## src/rtl/ticket_vend_ctrl_if.sv

```systemverilog
// Customer-facing bundle of the ticket vending controller: coin entry, cancel,
// dispenser and coin-return handshakes, plus status outputs.
// Ports: slave = controller side (drives requests/status), master = mechanism/customer side.
interface ticket_vend_ctrl_if;
  logic       coin_valid;      // one-cycle strobe, coin present
  logic [1:0] coin;            // 0 penny, 1 nickel, 2 dime, 3 reserved
  logic       cancel;          // customer abort, level-sampled
  logic       dispense_ack;    // dispenser has issued the ticket
  logic       refund_ack;      // coin return has paid out refund_nickels
  logic       dispense_req;    // held until dispense_ack
  logic       ticket_done;     // one-cycle pulse per ticket
  logic       refund_req;      // held until refund_ack
  logic [3:0] refund_nickels;  // stable while refund_req is high
  logic       reject;          // one-cycle pulse per uncredited coin
  logic [3:0] credit;          // accumulated credit in nickels

  modport slave (
    input  coin_valid, coin, cancel, dispense_ack, refund_ack,
    output dispense_req, ticket_done, refund_req, refund_nickels, reject, credit
  );

  modport master (
    output coin_valid, coin, cancel, dispense_ack, refund_ack,
    input  dispense_req, ticket_done, refund_req, refund_nickels, reject, credit
  );
endinterface

```

## src/rtl/ticket_vend_ctrl.sv

```systemverilog
// Ticket vending controller: accumulates nickel/dime credit, requests a ticket
// once credit reaches PRICE, and refunds credit on cancel or inactivity timeout.
// Ports: clk, rst (async active-low), vif (ticket_vend_ctrl_if.slave).
// Optional build macro TICKET_VEND_CHANGE_RETURN_EN: excess credit after a
// ticket is returned through the refund handshake instead of being forfeited.
module ticket_vend_ctrl #(
  parameter int unsigned PRICE   = 3,    // ticket price in nickels, 1..15
  parameter int unsigned TIMEOUT = 255   // idle COLLECT cycles before refund, 1..255
) (
  input  logic                 clk,
  input  logic                 rst,
  ticket_vend_ctrl_if.slave    vif
);

  localparam logic [3:0] PRICE_C   = 4'(PRICE);
  localparam logic [7:0] TIMEOUT_C = 8'(TIMEOUT);

  localparam logic [1:0] COIN_NICKEL = 2'd1;
  localparam logic [1:0] COIN_DIME   = 2'd2;

  typedef enum logic [1:0] {
    IDLE     = 2'd0,
    COLLECT  = 2'd1,
    DISPENSE = 2'd2,
    REFUND   = 2'd3
  } state_t;

  state_t     state_q, state_d;
  logic [3:0] credit_q, credit_d;
  logic [7:0] tmo_q, tmo_d;
  logic [3:0] refund_q, refund_d;
  logic       reject_q, reject_d;
  logic       done_q, done_d;

  // Coin decode and saturating credit sum (prior credit < PRICE, so one
  // extra bit is enough to detect overflow past 15).
  logic       coin_ok;
  logic [4:0] coin_val;
  logic [4:0] sum;
  logic [3:0] sat_credit;
  logic [7:0] tmo_inc;

  assign coin_ok    = (vif.coin == COIN_NICKEL) || (vif.coin == COIN_DIME);
  assign coin_val   = (vif.coin == COIN_DIME) ? 5'd2 : 5'd1;
  assign sum        = {1'b0, credit_q} + coin_val;
  assign sat_credit = (sum > 5'd15) ? 4'hF : sum[3:0];
  assign tmo_inc    = tmo_q + 8'd1;

`ifdef TICKET_VEND_CHANGE_RETURN_EN
  logic [3:0] excess;
  assign excess = credit_q - PRICE_C;
`endif

  always_ff @(posedge clk or negedge rst) begin
    if (!rst) begin
      state_q  <= IDLE;
      credit_q <= 4'd0;
      tmo_q    <= 8'd0;
      refund_q <= 4'd0;
      reject_q <= 1'b0;
      done_q   <= 1'b0;
    end else begin
      state_q  <= state_d;
      credit_q <= credit_d;
      tmo_q    <= tmo_d;
      refund_q <= refund_d;
      reject_q <= reject_d;
      done_q   <= done_d;
    end
  end

  always_comb begin
    state_d  = state_q;
    credit_d = credit_q;
    tmo_d    = tmo_q;
    refund_d = refund_q;
    reject_d = 1'b0;
    done_d   = 1'b0;

    case (state_q)
      IDLE: begin
        // cancel is meaningless with no credit, so it is ignored here
        tmo_d    = 8'd0;
        refund_d = 4'd0;
        if (vif.coin_valid) begin
          if (coin_ok) begin
            credit_d = sat_credit;
            state_d  = (sat_credit >= PRICE_C) ? DISPENSE : COLLECT;
          end else begin
            reject_d = 1'b1;
          end
        end
      end

      COLLECT: begin
        if (vif.cancel) begin
          // cancel beats a coin offered on the same edge
          state_d  = REFUND;
          refund_d = credit_q;
          tmo_d    = 8'd0;
          reject_d = vif.coin_valid;
        end else if (vif.coin_valid && coin_ok) begin
          credit_d = sat_credit;
          tmo_d    = 8'd0;
          if (sat_credit >= PRICE_C) begin
            state_d = DISPENSE;
          end
        end else begin
          // a rejected coin does not count as customer activity
          reject_d = vif.coin_valid;
          if (tmo_inc == TIMEOUT_C) begin
            state_d  = REFUND;
            refund_d = credit_q;
            tmo_d    = 8'd0;
          end else begin
            tmo_d = tmo_inc;
          end
        end
      end

      DISPENSE: begin
        reject_d = vif.coin_valid;
        if (vif.dispense_ack) begin
          done_d = 1'b1;
`ifdef TICKET_VEND_CHANGE_RETURN_EN
          if (excess != 4'd0) begin
            // remaining credit shows the change being paid back
            state_d  = REFUND;
            refund_d = excess;
            credit_d = excess;
          end else begin
            state_d  = IDLE;
            credit_d = 4'd0;
          end
`else
          state_d  = IDLE;
          credit_d = 4'd0;
`endif
        end
      end

      REFUND: begin
        reject_d = vif.coin_valid;
        if (vif.refund_ack) begin
          state_d  = IDLE;
          credit_d = 4'd0;
          refund_d = 4'd0;
        end
      end

      default: begin
        state_d = IDLE;
      end
    endcase
  end

  // Requests are decoded from state so reset drops them immediately.
  assign vif.dispense_req   = (state_q == DISPENSE);
  assign vif.refund_req     = (state_q == REFUND);
  assign vif.refund_nickels = refund_q;
  assign vif.ticket_done    = done_q;
  assign vif.reject         = reject_q;
  assign vif.credit         = credit_q;

endmodule

```

## src/flat_wrapper.sv

```systemverilog
// flat-port wrapper written by rule: the top's interface ports become plain ports
module ticket_vend_ctrl_flat 
#(
  parameter int unsigned PRICE   = 3,                                     
  parameter int unsigned TIMEOUT = 255                                               
)
  (clk, rst, vif_coin_valid, vif_coin, vif_cancel, vif_dispense_ack, vif_refund_ack, vif_dispense_req, vif_ticket_done, vif_refund_req, vif_refund_nickels, vif_reject, vif_credit);
  ticket_vend_ctrl_if vif_i ();
  input  logic clk;
  input  logic rst;
  input wire logic [$bits(vif_i.coin_valid)-1:0] vif_coin_valid;
  input wire logic [$bits(vif_i.coin)-1:0] vif_coin;
  input wire logic [$bits(vif_i.cancel)-1:0] vif_cancel;
  input wire logic [$bits(vif_i.dispense_ack)-1:0] vif_dispense_ack;
  input wire logic [$bits(vif_i.refund_ack)-1:0] vif_refund_ack;
  output wire logic [$bits(vif_i.dispense_req)-1:0] vif_dispense_req;
  output wire logic [$bits(vif_i.ticket_done)-1:0] vif_ticket_done;
  output wire logic [$bits(vif_i.refund_req)-1:0] vif_refund_req;
  output wire logic [$bits(vif_i.refund_nickels)-1:0] vif_refund_nickels;
  output wire logic [$bits(vif_i.reject)-1:0] vif_reject;
  output wire logic [$bits(vif_i.credit)-1:0] vif_credit;
  assign vif_i.coin_valid = vif_coin_valid;
  assign vif_i.coin = vif_coin;
  assign vif_i.cancel = vif_cancel;
  assign vif_i.dispense_ack = vif_dispense_ack;
  assign vif_i.refund_ack = vif_refund_ack;
  assign vif_dispense_req = vif_i.dispense_req;
  assign vif_ticket_done = vif_i.ticket_done;
  assign vif_refund_req = vif_i.refund_req;
  assign vif_refund_nickels = vif_i.refund_nickels;
  assign vif_reject = vif_i.reject;
  assign vif_credit = vif_i.credit;
  ticket_vend_ctrl #(.PRICE(PRICE), .TIMEOUT(TIMEOUT)) u_core (.clk(clk), .rst(rst), .vif(vif_i));
endmodule
```

## config.mk

```make
export PLATFORM = asap7
export DESIGN_NAME = ticket_vend_ctrl_flat
export DESIGN_NICKNAME = d
export VERILOG_FILES = /design/src/rtl/ticket_vend_ctrl_if.sv /design/src/rtl/ticket_vend_ctrl.sv /design/src/flat_wrapper.sv
export SDC_FILE = /design/constraint.sdc
export NUM_CORES = 1
export LEC_CHECK = 0
export BUFFER_PORTS_ARGS = -buffer_cell BUFx2_ASAP7_75t_R
export CORE_UTILIZATION = 57
export CORNER = WC
export DETAILED_ROUTE_END_ITERATION = 16
export GPL_ROUTABILITY_DRIVEN = 1
export PLACE_DENSITY = 0.77
export SYNTH_ARGS = -nofsm -noshare
export SYNTH_HDL_FRONTEND = slang
export SYNTH_SLANG_ARGS = --single-unit
```

## constraint.sdc

```tcl
# times in ps, capacitances in fF
create_clock -name clk -period 555 [get_ports clk]
set_input_delay 83.25 -clock clk [delete_from_list [all_inputs] [get_ports clk]]
set_output_delay 83.25 -clock clk [all_outputs]
set_load 0.5 [all_outputs]
```

* Word-level counts from Yosys, hierarchy flattened
Index checks and enable logic that the tools add are counted.
** Word-level totals
- Bits of input ports :: 8
- Word-level logic and storage cells :: 69
- Register bits :: 20
- Output and inout bits :: 12
** Cells by class
- $lt $le $gt $ge :: 2
- Reduce and logical (&&, ||, !) cells :: 9
- $add $sub $neg :: 2
- Eq/ne operators :: 16
- Muxes and demuxes :: 34
** Operators by type and width (number)
- two-way mux 4 bit :: 10
- two-way mux 8 bit :: 3
- two-way mux 2 bit :: 10
- case mux 4 bit (4 select lines) :: 1
- case mux 8 bit (2 select lines) :: 1
- case mux 4 bit (3 select lines) :: 1
- AND reduction 6 bit :: 2
- adder 8 x 1 -> 8 bit, second input constant :: 1
- == test 8 bit, second input constant :: 1
- inequality test 2 bit, second input constant :: 4
- case mux 2 bit (4 select lines) :: 1
- == test 2 bit, second input constant :: 3
- two-way mux 1 bit :: 6
- adder 4 x 5 -> 5 bit :: 1
- greater-than comparator 5 x 4 -> 1 bit, second input constant :: 1
- == test 2 x 1 -> 1 bit, second input constant :: 2
- >= comparator 4 x 2 -> 1 bit, second input constant :: 1
- inequality test 2 x 1 -> 1 bit, second input constant :: 2
- inequality test 4 x 2 -> 1 bit, second input constant :: 1
- inequality test 4 x 3 -> 1 bit, second input constant :: 1
- AND reduction 4 bit :: 1
- inequality test 3 x 2 -> 1 bit, second input constant :: 1
- inequality test 3 bit, second input constant :: 1
- case mux 1 bit (3 select lines) :: 1
- other kinds (6) :: 6

* Depth between registers and ports, before layout
Gate-level depths: netlist of the first run.
- Depth in word-level cells :: 10
- Mapped depth :: 7
- Depth with buffers taken out :: 5

* Worst setup path after synthesis of the first run
No wires, ideal clock.
- Kind :: reg-to-reg
- Start point :: register u_core.tmo_q[2]
- End point :: register u_core.state_q[0]
- Setup slack :: 130.6 ps
- Data required time :: 516.0 ps
- Clock period less this slack :: 424.4 ps
- Arrival :: 385.4 ps
- Setup time :: 39.0 ps
- Stages on the path, launching flop included :: 6
- Path buffers :: 0
- Cells stage by stage :: DFFASRHQNx1 > OR5x1 > OAI21x1 > AOI221x1 > OR4x1 > AOI22x1
** On the way
- Longest elaborated chain between the ends :: 4
** Ends and longest elaborated chain
- from (decl) :: RTL line ticket_vend_ctrl.sv:30 : logic [7:0] tmo_q, tmo_d;
- from (signal assigned) :: RTL line ticket_vend_ctrl.sv:65 : tmo_q <= tmo_d;
- adder 8 x 1 -> 8 bit :: RTL line ticket_vend_ctrl.sv:47 : assign tmo_inc = tmo_q + 8'd1;
- == test 8 bit :: RTL line ticket_vend_ctrl.sv:111 : if (tmo_inc == TIMEOUT_C) begin
- inequality test 4 x 2 -> 1 bit (no line)
- AND reduction 6 bit (no line)
- to (signal assigned) :: RTL line ticket_vend_ctrl.sv:63 : state_q <= state_d;
- to (decl) :: RTL line ticket_vend_ctrl.sv:28 : state_t state_q, state_d;
No other way between the ends.
A chain may end at the register's enable or synchronous reset.

* Worst setup path in the final report of the first run
- Start point :: register u_core.state_q[0]
- End point :: register u_core.tmo_q[5]
** On the way
- Longest elaborated chain between the ends :: 2
- Elaborated cells on any way between the ends :: 4
- Classes of those cells :: eq/ne (1); mux (1); reduce/logical (2)
** Ends and longest elaborated chain
- == test 2 x 1 -> 1 bit or logical NOT 2 bit (tied branches) :: RTL line ticket_vend_ctrl.sv:80 : case (state_q)
- case mux 8 bit (2 select lines) or nonzero test 2 bit (tied branches)
Parallel ways exist; a longest one is shown, timed or not.

==> results of run 1 <==
==> per-stage QoR <==
step / total power, mW / cell area (sq um) / utilization, %
floorplan: 0.123 / 19.2 / -
CTS: 0.156 / 21.7 / 71.6
global placement: 0.135 / 21.3 / 70.3
finish: 0.155 / 21.7 / 71.6
detailed placement: 0.137 / 21.3 / 70.3
global route: 0.163 / 21.7 / 71.6
==> worst paths after layout <==
kind	start	endpoint	slack, ps
worst max-delay path	u_core.state_q[0]$_DFFE_PN0P_	u_core.tmo_q[5]$_DFFE_PN0P_	115
worst min-delay path	rst	u_core.vif.refund_nickels[1]$_DFFE_PN0P_	23
worst max register to register	u_core.state_q[0]$_DFFE_PN0P_	u_core.tmo_q[5]$_DFFE_PN0P_	115
worst min register to register	u_core.vif.refund_nickels[1]$_DFFE_PN0P_	u_core.vif.refund_nickels[1]$_DFFE_PN0P_	84
max in group asynchronous	rst	u_core.tmo_q[4]$_DFFE_PN0P_	496
min in group clk	vif_dispense_ack	u_core.vif.ticket_done$_DFF_PN0_	33
==> power by group <==
part	switching (mW)	internal [mW]
Combinational	0.0420	0.0410
Sequential	0.0138	0.0398
Clock	0.00969	0.00908
Total	0.0654	0.0898
==> state kept, by name, summed over array words and instances (netlist names) <==
register and cells:
u_core.vif.refund_nickels 4, u_core.vif.ticket_done 1, u_core.vif.credit 4, u_core.state_q 2, u_core.tmo_q 8, u_core.vif.reject 1
==> logic make-up (layout without fill, tap and decap cells) <==
group / count (synthesis) / after routing / synth area share [%]
AO/OA/AOI/OAI: 46 / 46 / 29.0
AND/OR/NAND/NOR: 38 / 38 / 19.0
buffers and inverters: 33 / 52 / 9.47
flip-flops: 20 / 20 / 41.4
other: 1 / 20 / 0.239
XOR/XNOR: 1 / 1 / 0.875
==> layer usage <==
layer / up-vias / track usage, % / wire length [um]
M7: - / 0 / 0
M4: 8 / 2.83 / 39
M5: 0 / 2.60 / 8
M3: 82 / 13.0 / 146
M6: 0 / 0 / 0
M1: 534 / - / -
M2: 741 / 16.9 / 121
==> layout make-up <==
type	count	area (sq um)	share of cell area, %
clock buffer	4	0.394	1.81
inverter	26	1.14	5.23
multi-input combinational	85	8.97	41.3
sequential	20	7.58	34.9
tap	40	1.17	5.37
tie	20	0.875	4.03
timing repair buffer	22	1.60	7.38
==> synth_stat cells, drive strengths merged, types with 2 or more instances <==
cell        n
OR3         6
AND2        3
AND4        4
AO221       2
OA21        9
AO21       14
AOI21       2
AND3        9
DFFASRHQN  20
NOR2        8
INV        26
AND5        2
OAI22       4
NAND2       3
BUF         7
OAI21       8
==> results.json, run 1 <==
{
  "clkSinkCount": 20,
  "ys_async_sr_fraction_pct": 100,
  "setup_tns_ps": 0,
  "wl_um": 316,
  "end_kind": "flop",
  "ioPinCount": 20,
  "tritoncts": "done",
  "outcome": "completed",
  "p_leak_nw": 196,
  "synthDistinctLibCells": 30,
  "rsz0062_at_grt": "no",
  "ys_seq_elements": 20,
  "dieWidth_um": 7.67,
  "grt_pass1_wl_um": 545,
  "critPathBufInv": 1,
  "netlist.area_leader.share_pct": 41.4,
  "skew_ps": 5.91,
  "slowest_delay_ps": 159,
  "drc": 0,
  "slew_headroom_pct": 51.7,
  "ys_seq_area_share_pct": 41.4,
  "yosys_warnings": 1,
  "cp_num_cells": 5,
  "dp_cells": 213,
  "num-fill-cells": 171,
  "maxCapViolations": 0,
  "die_h_um": 7.67,
  "crit_fanout": 13,
  "portBuffers": 19,
  "arrival_ps": 483,
  "post_cts_resized": 0,
  "area_growth_pct": 18.5,
  "period_minus_slack_ps": 440,
  "slew_viol_final": 0,
  "die_area_sq_um": 58.8,
  "postCtsSetupRepairBufs": 0,
  "final_common_cell": "INVx1",
  "synth_ff_type": "DFFASRHQNx1",
  "grt.total_usage_pct": 7.14,
  "stdcell_count": 217,
  "clkTransAtPathRegs_ps": 50,
  "initial_core_util_pct": 60.4,
  "pwr_density_cell_mw_per_mm2": 7150,
  "clock_path_buffers": 2,
  "ant_nets": 0,
  "clockRootBuffer": "BUFx2",
  "setup_slack_ps": 115,
  "hold_path.class": "in2async",
  "drtPass1Iterations": 4,
  "grt_max_degree": 21,
  "place_hpwl_um": 251,
  "rows": 20,
  "peakVddDrop_v": 0.00393,
  "nets": 186,
  "n_antenna_cell": 0,
  "setup_viol": 0,
  "hold_violations": 0,
  "clk_latency_ps": 68,
  "critPathSlowestCell": "DFFASRHQNx1",
  "viasPerCell": 6.29,
  "avgSynthCellArea_sq_um": 0.132,
  "worst_setup_path_start_kind": "flop",
  "finalCritPeriodShare_pct": 79.3,
  "hold_slack_ps": 22.5,
  "cts_made_buffers": 3,
  "htreeDepth": 1,
  "syn_area_sq_um": 18.3,
  "cp_cell_sequence": "OR3x1, AOI221x1, BUFx2, AND5x1, AO21x1",
  "wl_per_cell_um": 1.46,
  "worst_ep_required_time_ps": 598,
  "critical_path_class": "reg2reg",
  "syn_inst": 139,
  "dp_slack_ps": 121,
  "critPathTopFamily": "flip-flops",
  "drive_above_1_share_pct": 24.3,
  "first_iter_violations": 25,
  "worst_pin_slew_ps": 154,
  "reg2reg_depth": 5,
  "vias": 1365,
  "core_sq_um": 30.3,
  "fmax_mhz": 2270,
  "yosysTopAreaCell": "DFFASRHQNx1",
  "grt_pass1_vias": 1242,
  "mostFrequentLayoutCells": "26 x INVx1, 25 x BUFx2, 20 x DFFASRHQNx1, 20 x TIEHIx1, 14 x AO21x1",
  "yosys-top-cells-area": "DFFASRHQNx1 41%, AO21x1 6.7%, INVx1 6.2%, OAI21x1 5.1%, OA21x2 5.0%",
  "place_congestion": 0.504,
  "grt_remaining_overflow": 0,
  "holdBufCountCts": 0
}
Note: power is estimated with default switching activity, not from simulation.
==> run 2, diff against run 1 <==
--- a/config.mk
+++ b/config.mk
@@ -5,12 +5,13 @@
 export SDC_FILE = /design/constraint.sdc
 export NUM_CORES = 1
 export LEC_CHECK = 0
+export ABC_AREA = 1
 export BUFFER_PORTS_ARGS = -buffer_cell BUFx2_ASAP7_75t_R
-export CORE_UTILIZATION = 57
+export CORE_UTILIZATION = 52
 export CORNER = WC
 export DETAILED_ROUTE_END_ITERATION = 16
 export GPL_ROUTABILITY_DRIVEN = 1
-export PLACE_DENSITY = 0.77
+export PLACE_DENSITY = 0.73
 export SYNTH_ARGS = -nofsm -noshare
 export SYNTH_HDL_FRONTEND = slang
 export SYNTH_SLANG_ARGS = --single-unit
==> constraint.sdc (replaced) <==
# times in ps, capacitances in fF
create_clock -name clk -period 385 [get_ports clk]
set_input_delay 57.75 -clock clk [delete_from_list [all_inputs] [get_ports clk]]
set_output_delay 57.75 -clock clk [all_outputs]
set_load 0.5 [all_outputs]
==> results.json, run 2 <==
{
  "final_common_cell": "BUFx2",
  "ys_seq_elements": 20,
  "worst_setup_path_start_kind": "flop",
  "fmax_mhz": 2480,
  "crit_fanout": 4,
  "clkTransAtPathRegs_ps": 55,
  "setup_slack_ps": -18.1,
  "wl_um": 388,
  "violations": "setup timing",
  "wl_per_cell_um": 1.40,
  "yosysTopAreaCell": "DFFASRHQNx1",
  "syn_area_sq_um": 21.2,
  "htreeDepth": 1,
  "initial_core_util_pct": 54.1,
  "yosysMostFrequentCell": "INVx1",
  "ys_seq_area_share_pct": 35.7,
  "critPathSlowestCell": "DFFASRHQNx1",
  "grt_remaining_overflow": 0,
  "combPwrFrac_pct": 66.2,
  "area_growth_pct": 32.6,
  "avgSynthCellArea_sq_um": 0.140,
  "cpMostUsedCell": "OAI21x1",
  "internal_power_mw": 0.148,
  "first_iter_violations": 17,
  "grt.total_usage_pct": 7.53,
  "viasPerCell": 5.38,
  "hold-path-cell-count": 3,
  "synth_ff_type": "DFFASRHQNx1",
  "yosys-top-cells-area": "DFFASRHQNx1 36%, OAI21x1 9.3%, NOR2x2 6.9%, NAND2x2 6.2%, INVx1 5.2%",
  "skew_ps": 7.04,
  "ant_nets": 0,
  "reg2reg_depth": 9,
  "hold_slack_ps": 7.69,
  "p_switching_mw": 0.117,
  "maxCapViolations": 0,
  "r2r-end": "u_core.vif.refund_nickels[3]$_DFFE_PN0P_",
  "setup_viol": 14,
  "worstReg2RegStart": "u_core.tmo_q[0]$_DFFE_PN0P_",
  "netlist.area_leader.share_pct": 35.7,
  "p_sw_share_pct": 44.2,
  "top_register": "u_core.tmo_q",
  "place_congestion": 0.532,
  "core_sq_um": 39.2,
  "slowest_delay_ps": 124,
  "die_area_sq_um": 70.3,
  "hold_violations": 0,
  "grt_pass1_vias": 1546,
  "outcome": "finished with violations",
  "clockRootBuffer": "BUFx2",
  "clk_latency_ps": 71,
  "worst_pin_slew_ps": 141,
  "synth_common_cells": "25 x INVx1, 20 x DFFASRHQNx1, 17 x OAI21x1",
  "slew_headroom_pct": 56.1,
  "vias": 1490,
  "synthDistinctLibCells": 29,
  "mostFrequentLayoutCells": "52 x BUFx2, 25 x INVx1, 20 x DFFASRHQNx1, 20 x TIEHIx1, 17 x OAI21x1",
  "ioPinCount": 20,
  "post-route-util_pct": 71.7,
  "period_minus_slack_ps": 403,
  "peakVddDrop_v": 0.00432,
  "cp_cell_sequence": "NOR2x2, AND2x4, NAND2x2, NAND3x1, NOR2x1, AOI21x1, BUFx6f, OAI21x1, OAI21x1",
  "nets": 240,
  "dieWidth_um": 8.39,
  "holdPathEnd": "u_core.vif.reject$_DFF_PN0_",
  "hold_path.class": "in2reg",
  "syn_inst": 152,
  "cts_made_buffers": 3,
  "p_clk_share_pct": 10.7,
  "worst_ep_required_time_ps": 429,
  "power_mw": 0.265,
  "drc": 0,
  "portBuffers": 19,
  "pwr_density_cell_mw_per_mm2": 9410,
  "clock_path_buffers": 2,
  "drtPass1Iterations": 2,
  "finalCritPeriodShare_pct": 105,
  "grt_pass1_wl_um": 654,
  "regToRegSetupSlack_ps": -18,
  "min_from": "vif_coin_valid",
  "tritoncts": "done",
  "yosys_warnings": 1,
  "p_seq_share_pct": 23.1,
  "clkSinkCount": 20,
  "grt_max_degree": 21,
  "place_hpwl_um": 307,
  "drive_above_1_share_pct": 46.3,
  "critPathTopFamily": "simple AND/OR/NAND/NOR gates",
  "largest_register_ffs": 8,
  "n_antenna_cell": 0,
  "end_kind": "flop",
  "rows": 23,
  "die_h_um": 8.39,
  "ys_async_sr_fraction_pct": 100,
  "critical_path_class": "reg2reg",
  "rsz0062_at_grt": "yes",
  "arrival_ps": 448,
  "critPathBufInv": 1,
  "p_leak_nw": 298,
  "slew_viol_final": 0
}
[run 2: cell count changes after synthesis, moves of 6 or more]
cell | previous run | this run
OAI21x1 | 8 | 17
NAND2x2 | 0 | 9
AO21x1 | 14 | 3
NAND2x1 | 3 | 12
OA21x2 | 9 | 3
AND3x1 | 9 | 3
NOR2x2 | 0 | 10
[run 2: cells by family (layout without fill, tap and decap cells)]
logic type | Yosys count | in the layout | share of synthesized area [%]
AND/OR/NAND/NOR | 57 | 57 | 31.7
other | 1 | 20 | 0.206
buffers and inverters | 32 | 92 | 8.04
flip-flops | 20 | 20 | 35.7
AO/OA/AOI/OAI | 38 | 38 | 21.3
XOR/XNOR | 4 | 4 | 3.02
[run 2: worst register-to-register path: cells and delay by family (launching register included)]
kind / cells / stage delay, ps
AOI/OAI and AO/OA: 3 / 65
buffers and inverters: 1 / 37
DFF: 1 / 124
and+or+nand+nor: 5 / 152
[run 2: area by class of cell]
| class | count | area (sq um) |
|---|---|---|
| tap | 46 | 1.34 |
| clock buffer | 4 | 0.394 |
| sequential | 20 | 7.58 |
| inverter | 29 | 1.33 |
| fill | 214 | 11.1 |
| tie | 20 | 0.875 |
| timing repair buffer | 59 | 4.74 |
| multi-input combinational | 99 | 11.9 |
[run 2: how the worst max path moves through the flow]
stage	from	endpoint	slack [ps]	cells past startpoint
5_1_grt	u_core.tmo_q[0]$_DFFE_PN0P_	u_core.vif.refund_nickels[0]$_DFFE_PN0P_	-34	9
4_1_cts	u_core.tmo_q[1]$_DFFE_PN0P_	u_core.state_q[0]$_DFFE_PN0P_	-18	9
2_1_floorplan	u_core.tmo_q[0]$_DFFE_PN0P_	u_core.tmo_q[1]$_DFFE_PN0P_	-17	9
3_3_place_gp	u_core.tmo_q[5]$_DFFE_PN0P_	u_core.tmo_q[2]$_DFFE_PN0P_	-19	8
6_report	u_core.tmo_q[0]$_DFFE_PN0P_	u_core.vif.refund_nickels[3]$_DFFE_PN0P_	-18	9
3_5_place_dp	u_core.tmo_q[5]$_DFFE_PN0P_	u_core.vif.refund_nickels[2]$_DFFE_PN0P_	-21	8
[run 2: metrics by stage]
stage	TNS (ps)	setup WS, ps	instances	cell area [sq um]
after floorplan	-142	-16.6	171	22.0
after global placement	-213	-19.0	262	26.7
after detailed placement	-255	-20.9	262	26.7
after CTS	-186	-17.7	275	28.0
after global routing	-409	-34.0	277	28.1
final	-204	-18.1	277	28.1
[run 2: metal layers]
metal  track usage (%)  wire length, um
M7                   0                0
M5                2.77               16
M2                15.7              135
M4                2.10               30
M6                   0                0
M3                16.2              206
[run 2: power groups by stage]
stage               registers [mW]  clock network, mW  logic [mW]
global placement            0.0643                  0       0.165
detailed placement          0.0648                  0       0.167
floorplan                   0.0641                  0       0.121
CTS                         0.0612             0.0290       0.175
global route                0.0619             0.0306       0.184
finish                      0.0613             0.0283       0.175
[run 2: what timing repair did]
action / 4_1_cts / 5_1_grt
gates resized for setup: 0 / 1
setup buffers: 8 / 1
pin swaps: 11 / 7
hold buffers: 1 / 1
hold endpoints to repair: 20 / 1
endpoints found under the setup margin: 19 / 17
==> run 3, diff against run 2 <==
--- a/config.mk
+++ b/config.mk
@@ -7,6 +7,8 @@
 export LEC_CHECK = 0
 export ABC_AREA = 1
 export BUFFER_PORTS_ARGS = -buffer_cell BUFx2_ASAP7_75t_R
+export CAP_MARGIN = 25
+export CORE_ASPECT_RATIO = 2
 export CORE_UTILIZATION = 52
 export CORNER = WC
 export DETAILED_ROUTE_END_ITERATION = 16
==> constraint.sdc (replaced) <==
# times in ps, capacitances in fF
create_clock -name clk -period 385 [get_ports clk]
set_input_delay 0 -clock clk [delete_from_list [all_inputs] [get_ports clk]]
set_output_delay 0 -clock clk [all_outputs]
set_load 0.5 [all_outputs]
==> results.json, run 3 (synthesis results as in run 2) <==
{
  "rsz0062_at_grt": "yes",
  "worst_pin_slew_ps": 138,
  "crit_fanout": 3,
  "finalCritPeriodShare_pct": 105,
  "grt_pass1_vias": 1679,
  "wl_um": 418,
  "drive_above_1_share_pct": 47.4,
  "die_h_um": 11.0,
  "period_minus_slack_ps": 406,
  "wl_m4_um": 19,
  "grt_remaining_overflow": 0,
  "r2r-end": "u_core.tmo_q[5]$_DFFE_PN0P_",
  "worst_setup_path_start_kind": "flop",
  "slew_headroom_pct": 57.0,
  "final_common_cell": "BUFx2",
  "power_mw": 0.251,
  "cp_cell_sequence": "NOR2x2, AND2x4, NAND2x2, NAND2x2, NOR2x2, NAND2x2, NAND3x2, BUFx6f, OAI22x1",
  "top_register": "u_core.tmo_q",
  "reg2reg_depth": 9,
  "slowest_delay_ps": 125,
  "ioPinCount": 20,
  "dieWidth_um": 6.52,
  "dp_slack_ps": -20.0,
  "skew_ps": 6.52,
  "wl_per_cell_um": 1.40,
  "largest_register_ffs": 8,
  "grt.total_usage_pct": 7.69,
  "initial_core_util_pct": 53.1,
  "die_area_sq_um": 71.9,
  "wl_m2_um": 108,
  "clkSinkCount": 20,
  "setup_viol": 17,
  "htreeDepth": 1,
  "slew_viol_final": 0,
  "mostFrequentLayoutCells": "57 x BUFx2, 25 x INVx1, 20 x DFFASRHQNx1, 20 x TIEHIx1, 17 x OAI21x1",
  "place_area_sq_um": 26.8,
  "worst_ep_required_time_ps": 426,
  "maxCapViolations": 0,
  "critPathBufInv": 1,
  "fmax_mhz": 2470,
  "setup_slack_ps": -20.5,
  "grt_pass1_wl_um": 710,
  "clkTransAtPathRegs_ps": 59,
  "arrival_ps": 446,
  "nets": 241,
  "n_antenna_cell": 0,
  "hold_path.class": "in2async",
  "clk_latency_ps": 71,
  "critPathTopFamily": "simple AND/OR/NAND/NOR gates",
  "first_iter_violations": 7,
  "hold_violations": 0,
  "pwr_density_cell_mw_per_mm2": 8730,
  "outcome": "finished with violations",
  "core_sq_um": 39.9,
  "design_area_sq_um": 28.8,
  "ant_nets": 0,
  "critical_path_class": "reg2reg",
  "portBuffers": 19,
  "clockRootBuffer": "BUFx2",
  "peakVddDrop_v": 0.00258,
  "viasPerCell": 5.21,
  "violations": "setup timing",
  "p_leak_nw": 296,
  "worstReg2RegStart": "u_core.tmo_q[0]$_DFFE_PN0P_",
  "vias": 1554,
  "rows": 33,
  "tritoncts": "done",
  "num-fill-cells": 226,
  "place_congestion": 0.595,
  "clock_path_buffers": 2,
  "drtPass1Iterations": 4,
  "grt_max_degree": 21,
  "critPathSlowestCell": "DFFASRHQNx1",
  "end_kind": "flop",
  "regToRegSetupSlack_ps": -21,
  "cpMostUsedCell": "NAND2x2",
  "wl_m3_um": 268,
  "cts_made_buffers": 3,
  "drc": 0,
  "area_growth_pct": 35.7,
  "place_hpwl_um": 349
}
run 3: area by class of cell:
| type | instances | area, sq um | area share, % |
|---|---|---|---|
| multi-input cells | 99 | 12.0 | 41.8 |
| flip-flops and latches | 20 | 7.58 | 26.3 |
| repair buffers | 60 | 4.75 | 16.5 |
| well taps | 66 | 1.92 | 6.69 |
| inverters | 29 | 1.33 | 4.61 |
| tie cells | 20 | 0.875 | 3.04 |
| clock buffers | 3 | 0.219 | 0.760 |
| clock inverters | 1 | 0.0729 | 0.253 |
run 3: metrics by stage:
stage	setup TNS (ps)	hold slack, ps	utilization [%]	std cells
6_report	-232	4.68	72.1	298
3_5_place_dp	-251	29.9	67.1	275
3_3_place_gp	-153	28.9	67.1	275
4_1_cts	-261	1.76	71.7	296
5_1_grt	-483	5.30	72.1	298
2_1_floorplan	-142	-28.2	-	171
run 3: timing repair:
action                                 in CTS  in global routing
hold buffers                               11                  1
endpoints found under the hold margin      23                  1
setup buffers                               6                  1
pin swaps                                  11                  9
gates resized for setup                     2                  0
setup endpoints to repair                  18                 18
run 3: worst register-to-register path: stages, from the launching register on:
cell and delay, ps:
DFFASRHQNx1 125, NOR2x2 35, AND2x4 44, NAND2x2 20, NAND2x2 25, NOR2x2 22, NAND2x2 27, NAND3x2 25
BUFx6f 33, OAI22x1 20
run 3: worst max-delay path by stage:
stage / startpoint / slack (ps) / endpoint / cells after the start
floorplan: u_core.tmo_q[0]$_DFFE_PN0P_ / -17 / u_core.tmo_q[1]$_DFFE_PN0P_ / 9
global placement: u_core.tmo_q[0]$_DFFE_PN0P_ / -14 / u_core.tmo_q[3]$_DFFE_PN0P_ / 9
detailed placement: u_core.tmo_q[0]$_DFFE_PN0P_ / -20 / u_core.tmo_q[3]$_DFFE_PN0P_ / 9
CTS: u_core.tmo_q[0]$_DFFE_PN0P_ / -22 / u_core.tmo_q[7]$_DFFE_PN0P_ / 9
global route: u_core.tmo_q[1]$_DFFE_PN0P_ / -36 / u_core.state_q[0]$_DFFE_PN0P_ / 8
finish: u_core.tmo_q[0]$_DFFE_PN0P_ / -21 / u_core.tmo_q[5]$_DFFE_PN0P_ / 9
run 3: where the power goes:
part | switching [mW] | total, mW | internal, mW
Clock | 0.0160 | 0.0232 | 0.00723
Combinational | 0.0934 | 0.167 | 0.0731
Sequential | 0.00815 | 0.0614 | 0.0532
Total | 0.118 | 0.251 | 0.134
run 3: routing by layer:
layer / global-route usage, % / share of wire (%)
M2: 11.5 / 26
M7: 0 / 0
M5: 3.20 / 5.0
M6: 0 / 0
M4: 2.06 / 4.5
M3: 19.6 / 64
